==> src/rtl/fetch_pkg.sv <==
// Shared definitions for the instruction-fetch sequencer.
// Contents: FSM state encoding, opcode field position, two-word opcode constants,
// and the is_two_word() decode helper used by fetch_sequencer.
package fetch_pkg;

  typedef enum logic [2:0] {
    IDLE  = 3'd0,
    FETCH = 3'd1,
    OP    = 3'd2,
    IMM   = 3'd3,
    HOLD  = 3'd4
  } state_t;

  // Major opcode field inside a 16-bit instruction word
  localparam int OPC_MSB = 15;
  localparam int OPC_LSB = 12;

  // Opcodes that are followed by an immediate word
  localparam logic [3:0] OPC_LDI = 4'h1;
  localparam logic [3:0] OPC_BOP = 4'h3;
  localparam logic [3:0] OPC_CAL = 4'h4;
  localparam logic [3:0] OPC_BEQ = 4'h5;
  localparam logic [3:0] OPC_BNE = 4'h6;

  function automatic logic is_two_word(input logic [3:0] opcode);
    case (opcode)
      OPC_LDI, OPC_BOP, OPC_CAL, OPC_BEQ, OPC_BNE: return 1'b1;
      default:                                     return 1'b0;
    endcase
  endfunction

endpackage

==> src/rtl/fetch_sequencer.sv <==
// Purpose: instruction-fetch initiator on program-memory read port 1; builds
//   {pc, opcode, imm} bundles and hands them to decode on instr_valid/instr_ready.
// Latency/backpressure: one-word bundle valid 2 cycles after FETCH, two-word 3;
//   the bundle is held stable in HOLD until instr_ready, no reads issued while held.
// Ports: clk, rst_n (async active-low), en; mem_addr/mem_read/mem_rdata (memory A1/Read1/R1,
//   data valid the cycle after mem_read); instr_* (decode bundle); redirect/redirect_pc (execute).
// Optional: define FETCH_PREFETCH_EN to prefetch the next opcode while holding a bundle.
module fetch_sequencer
  import fetch_pkg::*;
#(
  parameter int                ADDR_W   = 16,
  parameter int                DATA_W   = 16,
  parameter logic [ADDR_W-1:0] RESET_PC = '0
) (
  input  logic              clk,
  input  logic              rst_n,
  input  logic              en,
  output logic [ADDR_W-1:0] mem_addr,
  output logic              mem_read,
  input  logic [DATA_W-1:0] mem_rdata,
  output logic              instr_valid,
  input  logic              instr_ready,
  output logic [ADDR_W-1:0] instr_pc,
  output logic [DATA_W-1:0] instr_word,
  output logic [DATA_W-1:0] instr_imm,
  output logic              instr_two_word,
  input  logic              redirect,
  input  logic [ADDR_W-1:0] redirect_pc
);

  state_t            state;
  logic [ADDR_W-1:0] pc;
  logic [ADDR_W-1:0] pc_plus1;
  logic [ADDR_W-1:0] pc_seq;     // address of the next sequential opcode
  logic [DATA_W-1:0] op_data;    // opcode word seen in OP
  logic              op_two;
  logic              handshake;

`ifdef FETCH_PREFETCH_EN
  logic              hold_first; // first HOLD cycle: prefetch read goes out now
  logic              pf_valid;
  logic [DATA_W-1:0] pf_word;
  // A word prefetched earlier in HOLD replaces the live memory data in OP.
  assign op_data = pf_valid ? pf_word : mem_rdata;
`else
  assign op_data = mem_rdata;
`endif

  assign pc_plus1  = pc + ADDR_W'(1);
  assign pc_seq    = pc + (instr_two_word ? ADDR_W'(2) : ADDR_W'(1));
  assign op_two    = is_two_word(op_data[OPC_MSB:OPC_LSB]);
  assign handshake = instr_valid && instr_ready;

  always_comb begin
    mem_read = 1'b0;
    mem_addr = '0;
    case (state)
      FETCH: begin
        mem_read = 1'b1;
        mem_addr = pc;
      end
      OP: if (op_two) begin
        mem_read = 1'b1;
        mem_addr = pc_plus1;
      end
`ifdef FETCH_PREFETCH_EN
      HOLD: if (hold_first) begin
        mem_read = 1'b1;
        mem_addr = pc_seq;
      end
`endif
      default: ;
    endcase
  end

  always_ff @(posedge clk or negedge rst_n) begin
    if (!rst_n) begin
      state          <= IDLE;
      pc             <= RESET_PC;
      instr_valid    <= 1'b0;
      instr_pc       <= '0;
      instr_word     <= '0;
      instr_imm      <= '0;
      instr_two_word <= 1'b0;
`ifdef FETCH_PREFETCH_EN
      hold_first     <= 1'b0;
      pf_valid       <= 1'b0;
      pf_word        <= '0;
`endif
    end else if (redirect) begin
      // Redirect wins over everything; a bundle handshaking this cycle is
      // consumed but does not advance pc. Any read in flight is dropped.
      pc          <= redirect_pc;
      instr_valid <= 1'b0;
      if (state != IDLE) state <= FETCH;
`ifdef FETCH_PREFETCH_EN
      hold_first  <= 1'b0;
      pf_valid    <= 1'b0;
`endif
    end else begin
      case (state)
        IDLE:  if (en) state <= FETCH;
        FETCH: state <= OP;
        OP: begin
          instr_word     <= op_data;
          instr_pc       <= pc;
          instr_imm      <= '0;
          instr_two_word <= 1'b0;
`ifdef FETCH_PREFETCH_EN
          pf_valid       <= 1'b0;
`endif
          if (op_two) begin
            state <= IMM;
          end else begin
            state       <= HOLD;
            instr_valid <= 1'b1;
`ifdef FETCH_PREFETCH_EN
            hold_first  <= 1'b1;
`endif
          end
        end
        IMM: begin
          instr_imm      <= mem_rdata;
          instr_two_word <= 1'b1;
          instr_valid    <= 1'b1;
          state          <= HOLD;
`ifdef FETCH_PREFETCH_EN
          hold_first     <= 1'b1;
`endif
        end
        HOLD: begin
`ifdef FETCH_PREFETCH_EN
          hold_first <= 1'b0;
          // Second HOLD cycle: the prefetch result is on mem_rdata.
          if (!hold_first && !pf_valid) begin
            pf_word  <= mem_rdata;
            pf_valid <= 1'b1;
          end
`endif
          if (handshake) begin
            pc          <= pc_seq;
            instr_valid <= 1'b0;
            if (!en) begin
              state <= IDLE;
`ifdef FETCH_PREFETCH_EN
              pf_valid <= 1'b0;
`endif
            end else begin
`ifdef FETCH_PREFETCH_EN
              // Next opcode is either arriving next cycle or already in pf_word.
              state <= OP;
`else
              state <= FETCH;
`endif
            end
          end
        end
        default: state <= IDLE;
      endcase
    end
  end

endmodule

==> config.mk <==
export PLATFORM = asap7
export DESIGN_NAME = fetch_sequencer
export DESIGN_NICKNAME = d
export VERILOG_FILES = /design/src/rtl/fetch_pkg.sv /design/src/rtl/fetch_sequencer.sv
export SDC_FILE = /design/constraint.sdc
export NUM_CORES = 1
export LEC_CHECK = 0
export ABC_AREA = 1
export BUFFER_PORTS_ARGS = -buffer_cell BUFx2_ASAP7_75t_R
export CORE_UTILIZATION = 35
export CORNER = TC
export DETAILED_ROUTE_END_ITERATION = 16
export PLACE_DENSITY = 0.65
export SYNTH_ARGS = -nofsm -noshare
export SYNTH_HDL_FRONTEND = slang
export SYNTH_SLANG_ARGS = --single-unit
==> constraint.sdc <==
# times in ps, capacitances in fF
create_clock -name clk -period 400 [get_ports clk]
set_input_delay 60 -clock clk [delete_from_list [all_inputs] [get_ports clk]]
set_output_delay 60 -clock clk [all_outputs]
set_load 1 [all_outputs]
==> impl_results.md, run 1 <==
* Run status: finished, final reports clean
* Hpwl dp at 1080 um
* M4 Usage GRT at 2.85%
* Top FF cell, synth: DFFASRHQNx1
* Post-Syn Area per Cell at 0.134 sq um
* Mapped Area at 62.3 sq um
* Vias at 4739
* Kind of critical path: reg2out
* Worst hold-check path type: in2reg
* CP max FO at 5
* Adder-cell share of the synthesized area at 0%
* Slowest CP cell: DFFASRHQNx1
* Aggregate global routing overflow at 0
* Hold Path End: instr_imm[8]$_DFFE_PN0P_
* Sinks on Clock Net at 69
* Nets at 683
* Die area at 235 sq um
* Antenna viol nets, final at 0
* Worst Hold Launch: mem_rdata[8]
* Synth area leaders: DFFASRHQNx1, AO21x1, NOR2x1, INVx1, AO22x1
* Top cell by count, worst path: NOR2x2
* Post-DR wirelength/cell at 1.93 um
* Die Y at 15.3 um
* Reg2reg end: instr_pc[14]$_DFFE_PN0P_
* Top Family by Delay on Critical Path: simple AND/OR/NAND/NOR gates
* I/O pin count at 104
* Final hold violations at 0
* Count leader, synth: INVx1
* Worst-Skew Late Latency at 66 ps
* Register area share after synthesis at 42.0%
* Initial Utilization at 35.5%
* H-tree levels at 3
* Flop2flop setup slack at 91 ps
* Aggregate routed wire length at 1450 um
* Worst Tran Pin Value at 161 ps
* Worst Path Buf+Inv at 1
* Worst r2r path cells at 7
* DR vias/cell at 6.33
* CTS Buffer Depth at 2
* Final Skew at 4.15 ps
* Setup_tns at 0 ps
* Reg2reg start: state[2]$_DFFE_PN0P_
* Root buf cell: BUFx4
* Xor/xnor share of the synthesized area at 2.11%
* Tmin final at 392 ps
* Area leader, netlist: DFFASRHQNx1
* Total power at 1.01 mW
* Detailed Route Iter0 Violations at 75
* Hold path depth at 2
* M2 Use GR at 17.7%
* Max Cap Viol at 0
* Post-route clock period utilization at 97.9%
* CP required at 340 ps
* Async SR Flop Fraction at 100%
* Post-synthesis compound-gate area fraction at 23.0%
* Vias in the first global route at 4461
* GRT Total Usage at 7.68%
* Crit end category: output pin
* Share of cells above drive strength 1 at 33.9%
* RSZ-0062 raised after global routing: yes
* Area grow syn2layout at 24.3%
* Arr. time, crit path at 332 ps
* FP Rows at 49
* Pin count of the biggest net entering global routing at 37
* Final setup viols at 0
* Number of synthesized register bits at 69
* Gpl congestion at 0.557
* Drt pass-1 iters at 4
* Simple-Gate Fraction of Synth Area at 22.4%
* Core area at 176 sq um
* Number of remaining DRC errors at 0
* Synth Instances at 466
* Synth top area share at 42.0%
* Largest family of logic cells by synthesized area: compound AO/OA/AOI/OAI gates
* Fmax at 2.55 GHz
* Worst rel slew slack at 49.6%
* Final cell count without fillers at 749
* Worst path cell trace: NOR2x2, NAND2x2, NOR2x2, NAND2x1, XNOR2x2, OAI22x1, BUFx2
* CTS tree: done
* M3 usage at 14.6%
* CP peak stage delay at 78 ps
* Power per cell area at 13000 mW/mm^2
* Clock transition at the registers of the reported paths at 27 ps
* Yosys warnings at 1
* Antenna fix cells at 0
* Worst setup SP type: flop
* GRT busiest layer: M2
* Buffers added on ports at 103
* Count of unique library cells instantiated by Yosys at 31
* Hold Slack at 9.97 ps
* Peak supply drop at 2.13 mV
* Pleak at 52.4 nW
* Chip Width at 15.3 um
* Post-synth top cells: INVx1, DFFASRHQNx1, AO21x1
* First-pass GRT wire length at 2240 um
* Inst Count DP at 717
* Num CTS Buffers at 9
* Final-report max-slew violation count at 0
-- worst register-to-register path, stage by stage, from the launching register on --
cell and delay [ps]:
DFFASRHQNx1 75, INVx2 21, NOR2x2 17, AND2x4 34, NAND2x2 55, BUFx6f 50, NOR2x1 27, AO21x1 25
-- sequential cells by signal, summed over array words and instances (netlist names) --
register        cells
instr_imm          16
instr_pc           16
instr_two_word      1
instr_valid         1
instr_word         16
pc                 16
state               3
-- routing by layer --
| metal | wire (um) | vias to the layer above |
|---|---|---|
| M6 | 0 | 0 |
| M2 | 558 | 2622 |
| M3 | 674 | 291 |
| M1 | - | 1760 |
| M7 | 0 | - |
| M5 | 55 | 0 |
| M4 | 159 | 66 |
-- cells in the final DEF, fill, tap and decap left out, types with 11 or more instances in the layout --
master	netlist	final
BUFx2	16	103
INVx1	78	78
DFFASRHQNx1	69	69
TIEHIx1	1	69
AO21x1	54	54
NOR2x1	48	47
NAND2x1	26	26
BUFx3	5	24
AO22x1	20	20
OAI21x1	19	19
AND3x1	16	16
OA21x2	16	16
AND2x2	16	16
AOI21x1	14	14
NAND2x2	12	12
NOR2x2	10	11
-- through the flow --
step / area [sq um] / worst slack, ps / utilization (%)
final: 77.4 / 8.29 / 44.1
after global routing: 77.4 / -3.45 / 44.1
after CTS: 76.5 / 2.14 / 43.6
after detailed placement: 74.1 / 60.4 / 42.2
after global placement: 74.1 / 62.0 / 42.2
after floorplan: 65.3 / 111 / -
-- final cells by class --
type / count / area [sq um]
well taps: 98 / 2.86
fillers: 919 / 98.3
inverters: 85 / 3.88
repair buffers: 130 / 10.0
clock inverters: 7 / 0.933
multi-input cells: 282 / 29.6
tie cells: 69 / 3.02
clock buffers: 9 / 0.919
flip-flops and latches: 69 / 26.2
-- report_power, final --
part           internal, mW  switching (mW)
registers             0.299          0.0474
clock network        0.0514          0.0891
logic                 0.246           0.275
-- cells by family (layout without fill, tap and decap cells) --
| group | Yosys count | after routing |
|---|---|---|
| other | 1 | 69 |
| AO/OA/AOI/OAI | 133 | 133 |
| XOR/XNOR | 8 | 8 |
| buffers and inverters | 114 | 231 |
| flip-flops | 69 | 69 |
| AND/OR/NAND/NOR | 141 | 141 |
-- worst max path at each step --
stage | startpoint | end | slack (ps) | cells past startpoint
2_1_floorplan | pc[1]$_DFFE_PN0P_ | mem_addr[11] | 111 | 6
6_report | pc[2]$_DFFE_PN0P_ | mem_addr[13] | 8 | 7
5_1_grt | pc[2]$_DFFE_PN0P_ | mem_addr[13] | -3 | 7
3_3_place_gp | mem_rdata[14] | mem_addr[12] | 62 | 9
3_5_place_dp | mem_rdata[14] | mem_addr[3] | 60 | 9
4_1_cts | pc[2]$_DFFE_PN0P_ | mem_addr[13] | 2 | 7
-- what timing repair did --
item                       4_1_cts  5_1_grt
setup buffers                    7        9
gates resized for setup          0        1
setup endpoints to repair        5        6
hold buffers                     0        0
No activity file was read; power rests on OpenSTA's default activity.
==> run 2: changes to the inputs <==
Settings changed: CORE_MARGIN from default to 1.2, PLACE_DENSITY 0.65 to default, PLACE_DENSITY_LB_ADDON from default to 0.2, SLEW_MARGIN from default to 40.
==> impl_results.md, run 2 (synthesis gave the netlist of run 1 again) <==
* Run status: finished, final reports clean
* Buffers added on ports at 103
* Core area at 172 sq um
* M2 Use GR at 16.9%
* Fmax at 2.60 GHz
* Gpl congestion at 0.550
* Chip Width at 15.7 um
* RSZ-0062 raised after global routing: yes
* Nets at 681
* CP peak stage delay at 91 ps
* Number of remaining DRC errors at 0
* Commonest non-fill, non-tap cells in the layout: BUFx2, INVx1, DFFASRHQNx1, TIEHIx1, AO21x1
* Vias in the first global route at 4494
* Num CTS Buffers at 9
* Worst Tran Pin Value at 122 ps
* Antenna fix cells at 0
* Total power at 1.00 mW
* Worst-Skew Late Latency at 65 ps
* Sinks on Clock Net at 69
* Aggregate routed wire length at 1500 um
* CP max FO at 6
* # fillers at 957
* Commonest non-fill, non-tap cell in the layout: BUFx2
* Kind of critical path: reg2out
* Pleak at 51.9 nW
* Worst hold-check path type: in2reg
* Vias at 4655
* GRT busiest layer: M2
* Final Skew at 4.59 ps
* Power per cell area at 13000 mW/mm^2
* I/O pin count at 104
* Area grow syn2layout at 23.8%
* Hpwl dp at 1130 um
* Final hold violations at 0
* Antenna viol nets, final at 0
* Fin util at 44.8%
* M4 Usage GRT at 2.08%
* Worst setup SP type: flop
* Worst path cell trace: NOR2x1, NAND2x1, NOR2x1, NAND2x1, XOR2x2, OAI22x1, BUFx2
* Share of cells above drive strength 1 at 33.7%
* Root buf cell: BUFx4
* Pin count of the biggest net entering global routing at 54
* Max Cap Viol at 0
* Initial Utilization at 36.2%
* H-tree levels at 3
* Hold Slack at 12.9 ps
* Die area at 248 sq um
* DR vias/cell at 6.25
* Slowest CP cell: DFFASRHQNx1
* Clock transition at the registers of the reported paths at 27 ps
* Die Y at 15.7 um
* Aggregate global routing overflow at 0
* Peak supply drop at 2.83 mV
* CTS tree: done
* Detailed Route Iter0 Violations at 47
* Arr. time, crit path at 325 ps
* Worst rel slew slack at 61.8%
* Final setup viols at 0
* Drt pass-1 iters at 4
* CTS Buffer Depth at 2
* GRT Total Usage at 7.49%
* Post-DR wirelength/cell at 2.01 um
* Post-route clock period utilization at 96.2%
* M3 usage at 14.8%
* FP Rows at 48
* Final-report max-slew violation count at 0
* CP required at 340 ps
* Tmin final at 385 ps
* First-pass GRT wire length at 2340 um
* Crit end category: output pin
-- run 2: cell types whose count changed in the layout (fill, tap and decap cells not counted), sizes merged --
cell,delta
BUF,-2
-- run 2: what timing repair did --
item / in CTS / in global routing
hold buffers: 1 / 0
setup buffers: 5 / 8
endpoints found under the hold margin: 16 / 0
resized for setup: 0 / 1
cloned: 0 / 0
endpoints found under the setup margin: 5 / 8
-- run 2: per-layer routing --
metal  up-vias  wire, um
M1        1757         -
M3         215       709
M7           -         0
M6           0         0
M2        2617       590
M5           0        71
M4          66       126
-- run 2: stage by stage --
step | std cells | setup WS, ps | setup TNS [ps] | area, sq um
6_report | 745 | 15.3 | 0 | 77.1
5_1_grt | 745 | -3.11 | -3.11 | 77.1
4_1_cts | 737 | 0.922 | 0 | 76.4
3_5_place_dp | 715 | 51.6 | 0 | 74.0
3_3_place_gp | 715 | 54.1 | 0 | 74.0
2_1_floorplan | 534 | 111 | 0 | 65.3
-- run 2: report_power, final --
group	switching, mW	leakage (nW)	internal [mW]
Combinational	0.273	38.4	0.242
Clock	0.0886	1.97	0.0515
Sequential	0.0477	11.5	0.299
Total	0.410	51.9	0.593
-- run 2: worst max-delay path, delay by kind of cell, from the launching register on --
family | cells | cell delay (ps)
AOI/OAI and AO/OA | 1 | 13
xor gates and xnor gates | 1 | 31
buffers and inverters | 1 | 24
and+or+nand+nor | 4 | 98
DFF | 1 | 91
-- run 2: final timing paths --
kind	endpoint	slack, ps	cells after the start	startpoint
worst max-delay path	mem_addr[15]	15	7	pc[7]$_DFFE_PN0P_
worst min-delay path	instr_imm[0]$_DFFE_PN0P_	13	2	mem_rdata[0]
max in group asynchronous	instr_pc[11]$_DFFE_PN0P_	292	3	rst_n
min in group asynchronous	instr_pc[0]$_DFFE_PN0P_	15	2	rst_n
worst max register to register	pc[10]$_DFFE_PN0P_	64	7	state[0]$_DFFE_PN0P_
worst min register to register	instr_word[11]$_DFFE_PN0P_	69	2	instr_word[11]$_DFFE_PN0P_
-- run 2: final cells by class --
type | instances | area, sq um | share of cell area (%)
Tie cell | 69 | 3.02 | 3.91
Tap cell | 96 | 2.80 | 3.63
Inverter | 85 | 3.88 | 5.03
Sequential cell | 69 | 26.2 | 33.9
Clock buffer | 9 | 0.919 | 1.19
Timing Repair Buffer | 128 | 9.80 | 12.7
Clock inverter | 7 | 0.933 | 1.21
Multi-Input combinational cell | 282 | 29.6 | 38.4
==> run 3: changes to the inputs <==
--- a/constraint.sdc
+++ b/constraint.sdc
@@ -4,2 +4,2 @@
 set_output_delay 60 -clock clk [all_outputs]
-set_load 1 [all_outputs]
+set_load 5 [all_outputs]
==> impl_results.md, run 3 (synthesis gave the netlist of run 1 again) <==
* Buffers added on ports at 103
* Initial Utilization at 36.2%
* Final setup viols at 0
* Vias in the first global route at 4384
* Final worst slack at 14.3 ps
* Flop2flop setup slack at 65 ps
* Worst Tran Pin Value at 139 ps
* Hpwl dp at 1110 um
* Aggregate global routing overflow at 0
* Core area at 172 sq um
* Final-report max-slew violation count at 0
* Post-route clock period utilization at 96.4%
* Pleak at 52.6 nW
* CP max FO at 5
* Vias at 4689
* GRT Total Usage at 7.37%
* Reg2reg end: pc[13]$_DFFE_PN0P_
* Worst Hold Launch: mem_rdata[7]
* Num CTS Buffers at 9
* Die area at 248 sq um
* Max Cap Viol at 0
* DR vias/cell at 6.25
* Final Skew at 4.86 ps
* Power per cell area at 14900 mW/mm^2
* Nets at 686
* Antenna viol nets, final at 0
* CTS tree: done
* Share of cells above drive strength 1 at 34.3%
* Pin count of the biggest net entering global routing at 41
* Post-DR wirelength/cell at 1.97 um
* Arr. time, crit path at 326 ps
* Aggregate routed wire length at 1480 um
* FP Rows at 48
* Sinks on Clock Net at 69
* Worst hold-check path type: in2reg
* I/O pin count at 104
* Die Y at 15.7 um
* Worst-Skew Late Latency at 65 ps
* Hold path depth at 2
* Antenna fix cells at 0
* Clock transition at the registers of the reported paths at 26 ps
* Gpl congestion at 0.535
* Fmax at 2.59 GHz
* Root buf cell: BUFx4
* H-tree levels at 3
* Cts hold-fix bufs at 0
* Kind of critical path: reg2out
* Placement Cell Area at 73.9 sq um
* Worst rel slew slack at 56.5%
* Number of remaining DRC errors at 0
* Peak supply drop at 2.54 mV
* Worst setup SP type: flop
* Drt pass-1 iters at 2
* First-pass GRT wire length at 2300 um
* Worst r2r path cells at 7
* Detailed Route Iter0 Violations at 79
* Area grow syn2layout at 24.8%
* Hold Path End: instr_imm[7]$_DFFE_PN0P_
* CP required at 340 ps
* RSZ-0062 raised after global routing: no
* Commonest non-fill, non-tap cells in the layout: BUFx2, INVx1, DFFASRHQNx1, TIEHIx1, AO21x1
* Crit end category: output pin
* Tmin final at 386 ps
* Pre-CTS setup slack at 49.6 ps
* Commonest non-fill, non-tap cell in the layout: BUFx2
* Chip Width at 15.7 um
* Final Instance Area at 77.8 sq um
* Reg2reg start: state[0]$_DFFE_PN0P_
* Final hold violations at 0
* Run status: finished, final reports clean
* CTS Buffer Depth at 2
run 3: worst max path at each step:
stage,end,slack (ps),from,cells past startpoint
detailed placement,mem_addr[4],50,mem_rdata[14],9
finish,mem_addr[13],14,pc[2]$_DFFE_PN0P_,7
floorplan,mem_addr[13],96,pc[1]$_DFFE_PN0P_,6
global route,mem_addr[13],1,pc[2]$_DFFE_PN0P_,7
global placement,mem_addr[4],52,mem_rdata[14],9
CTS,mem_addr[13],-3,pc[2]$_DFFE_PN0P_,7
run 3: cell type report:
type / instances / area, sq um
Timing Repair Buffer: 133 / 10.3
Tap cell: 96 / 2.80
Sequential cell: 69 / 26.2
Clock buffer: 11 / 1.33
Clock inverter: 5 / 0.685
Inverter: 85 / 3.88
Fill cell: 930 / 94.4
Multi-Input combinational cell: 282 / 29.6
Tie cell: 69 / 3.02
run 3: worst max-delay path: stages (launching register included):
cell         delay (ps)
DFFASRHQNx1          78
NOR2x2               24
NAND2x2              28
NOR2x2               25
NAND2x1              22
XNOR2x2              39
OAI22x1              14
BUFx3                29
run 3: report_power, final:
group	switching, mW	internal (mW)	total [mW]
logic	0.413	0.253	0.666
clock network	0.0822	0.0684	0.151
registers	0.0452	0.299	0.345
run 3: per-stage QoR:
stage | cells | hold slack, ps | setup TNS (ps) | power, mW | util [%]
floorplan | 534 | 38.8 | 0 | 0.859 | -
global placement | 714 | 69.8 | 0 | 0.992 | 42.9
detailed placement | 714 | 69.8 | 0 | 0.995 | 42.9
CTS | 738 | 9.47 | -3.31 | 1.16 | 44.6
global route | 750 | 6.94 | 0 | 1.21 | 45.2
finish | 750 | 12.1 | 0 | 1.16 | 45.2
run 3: repair_timing:
item	CTS	global route
resized for setup	1	1
endpoints found under the setup margin	10	10
setup buffers	8	12
pin swaps	0	2
run 3: layer usage:
metal | wire [um] | share of wire [%] | global-route usage [%]
M7 | 0 | 0 | 0
M6 | 0 | 0 | 0
M5 | 60 | 4.1 | 2.53
M4 | 122 | 8.2 | 2.24
M3 | 711 | 48 | 14.7
M2 | 586 | 40 | 16.5
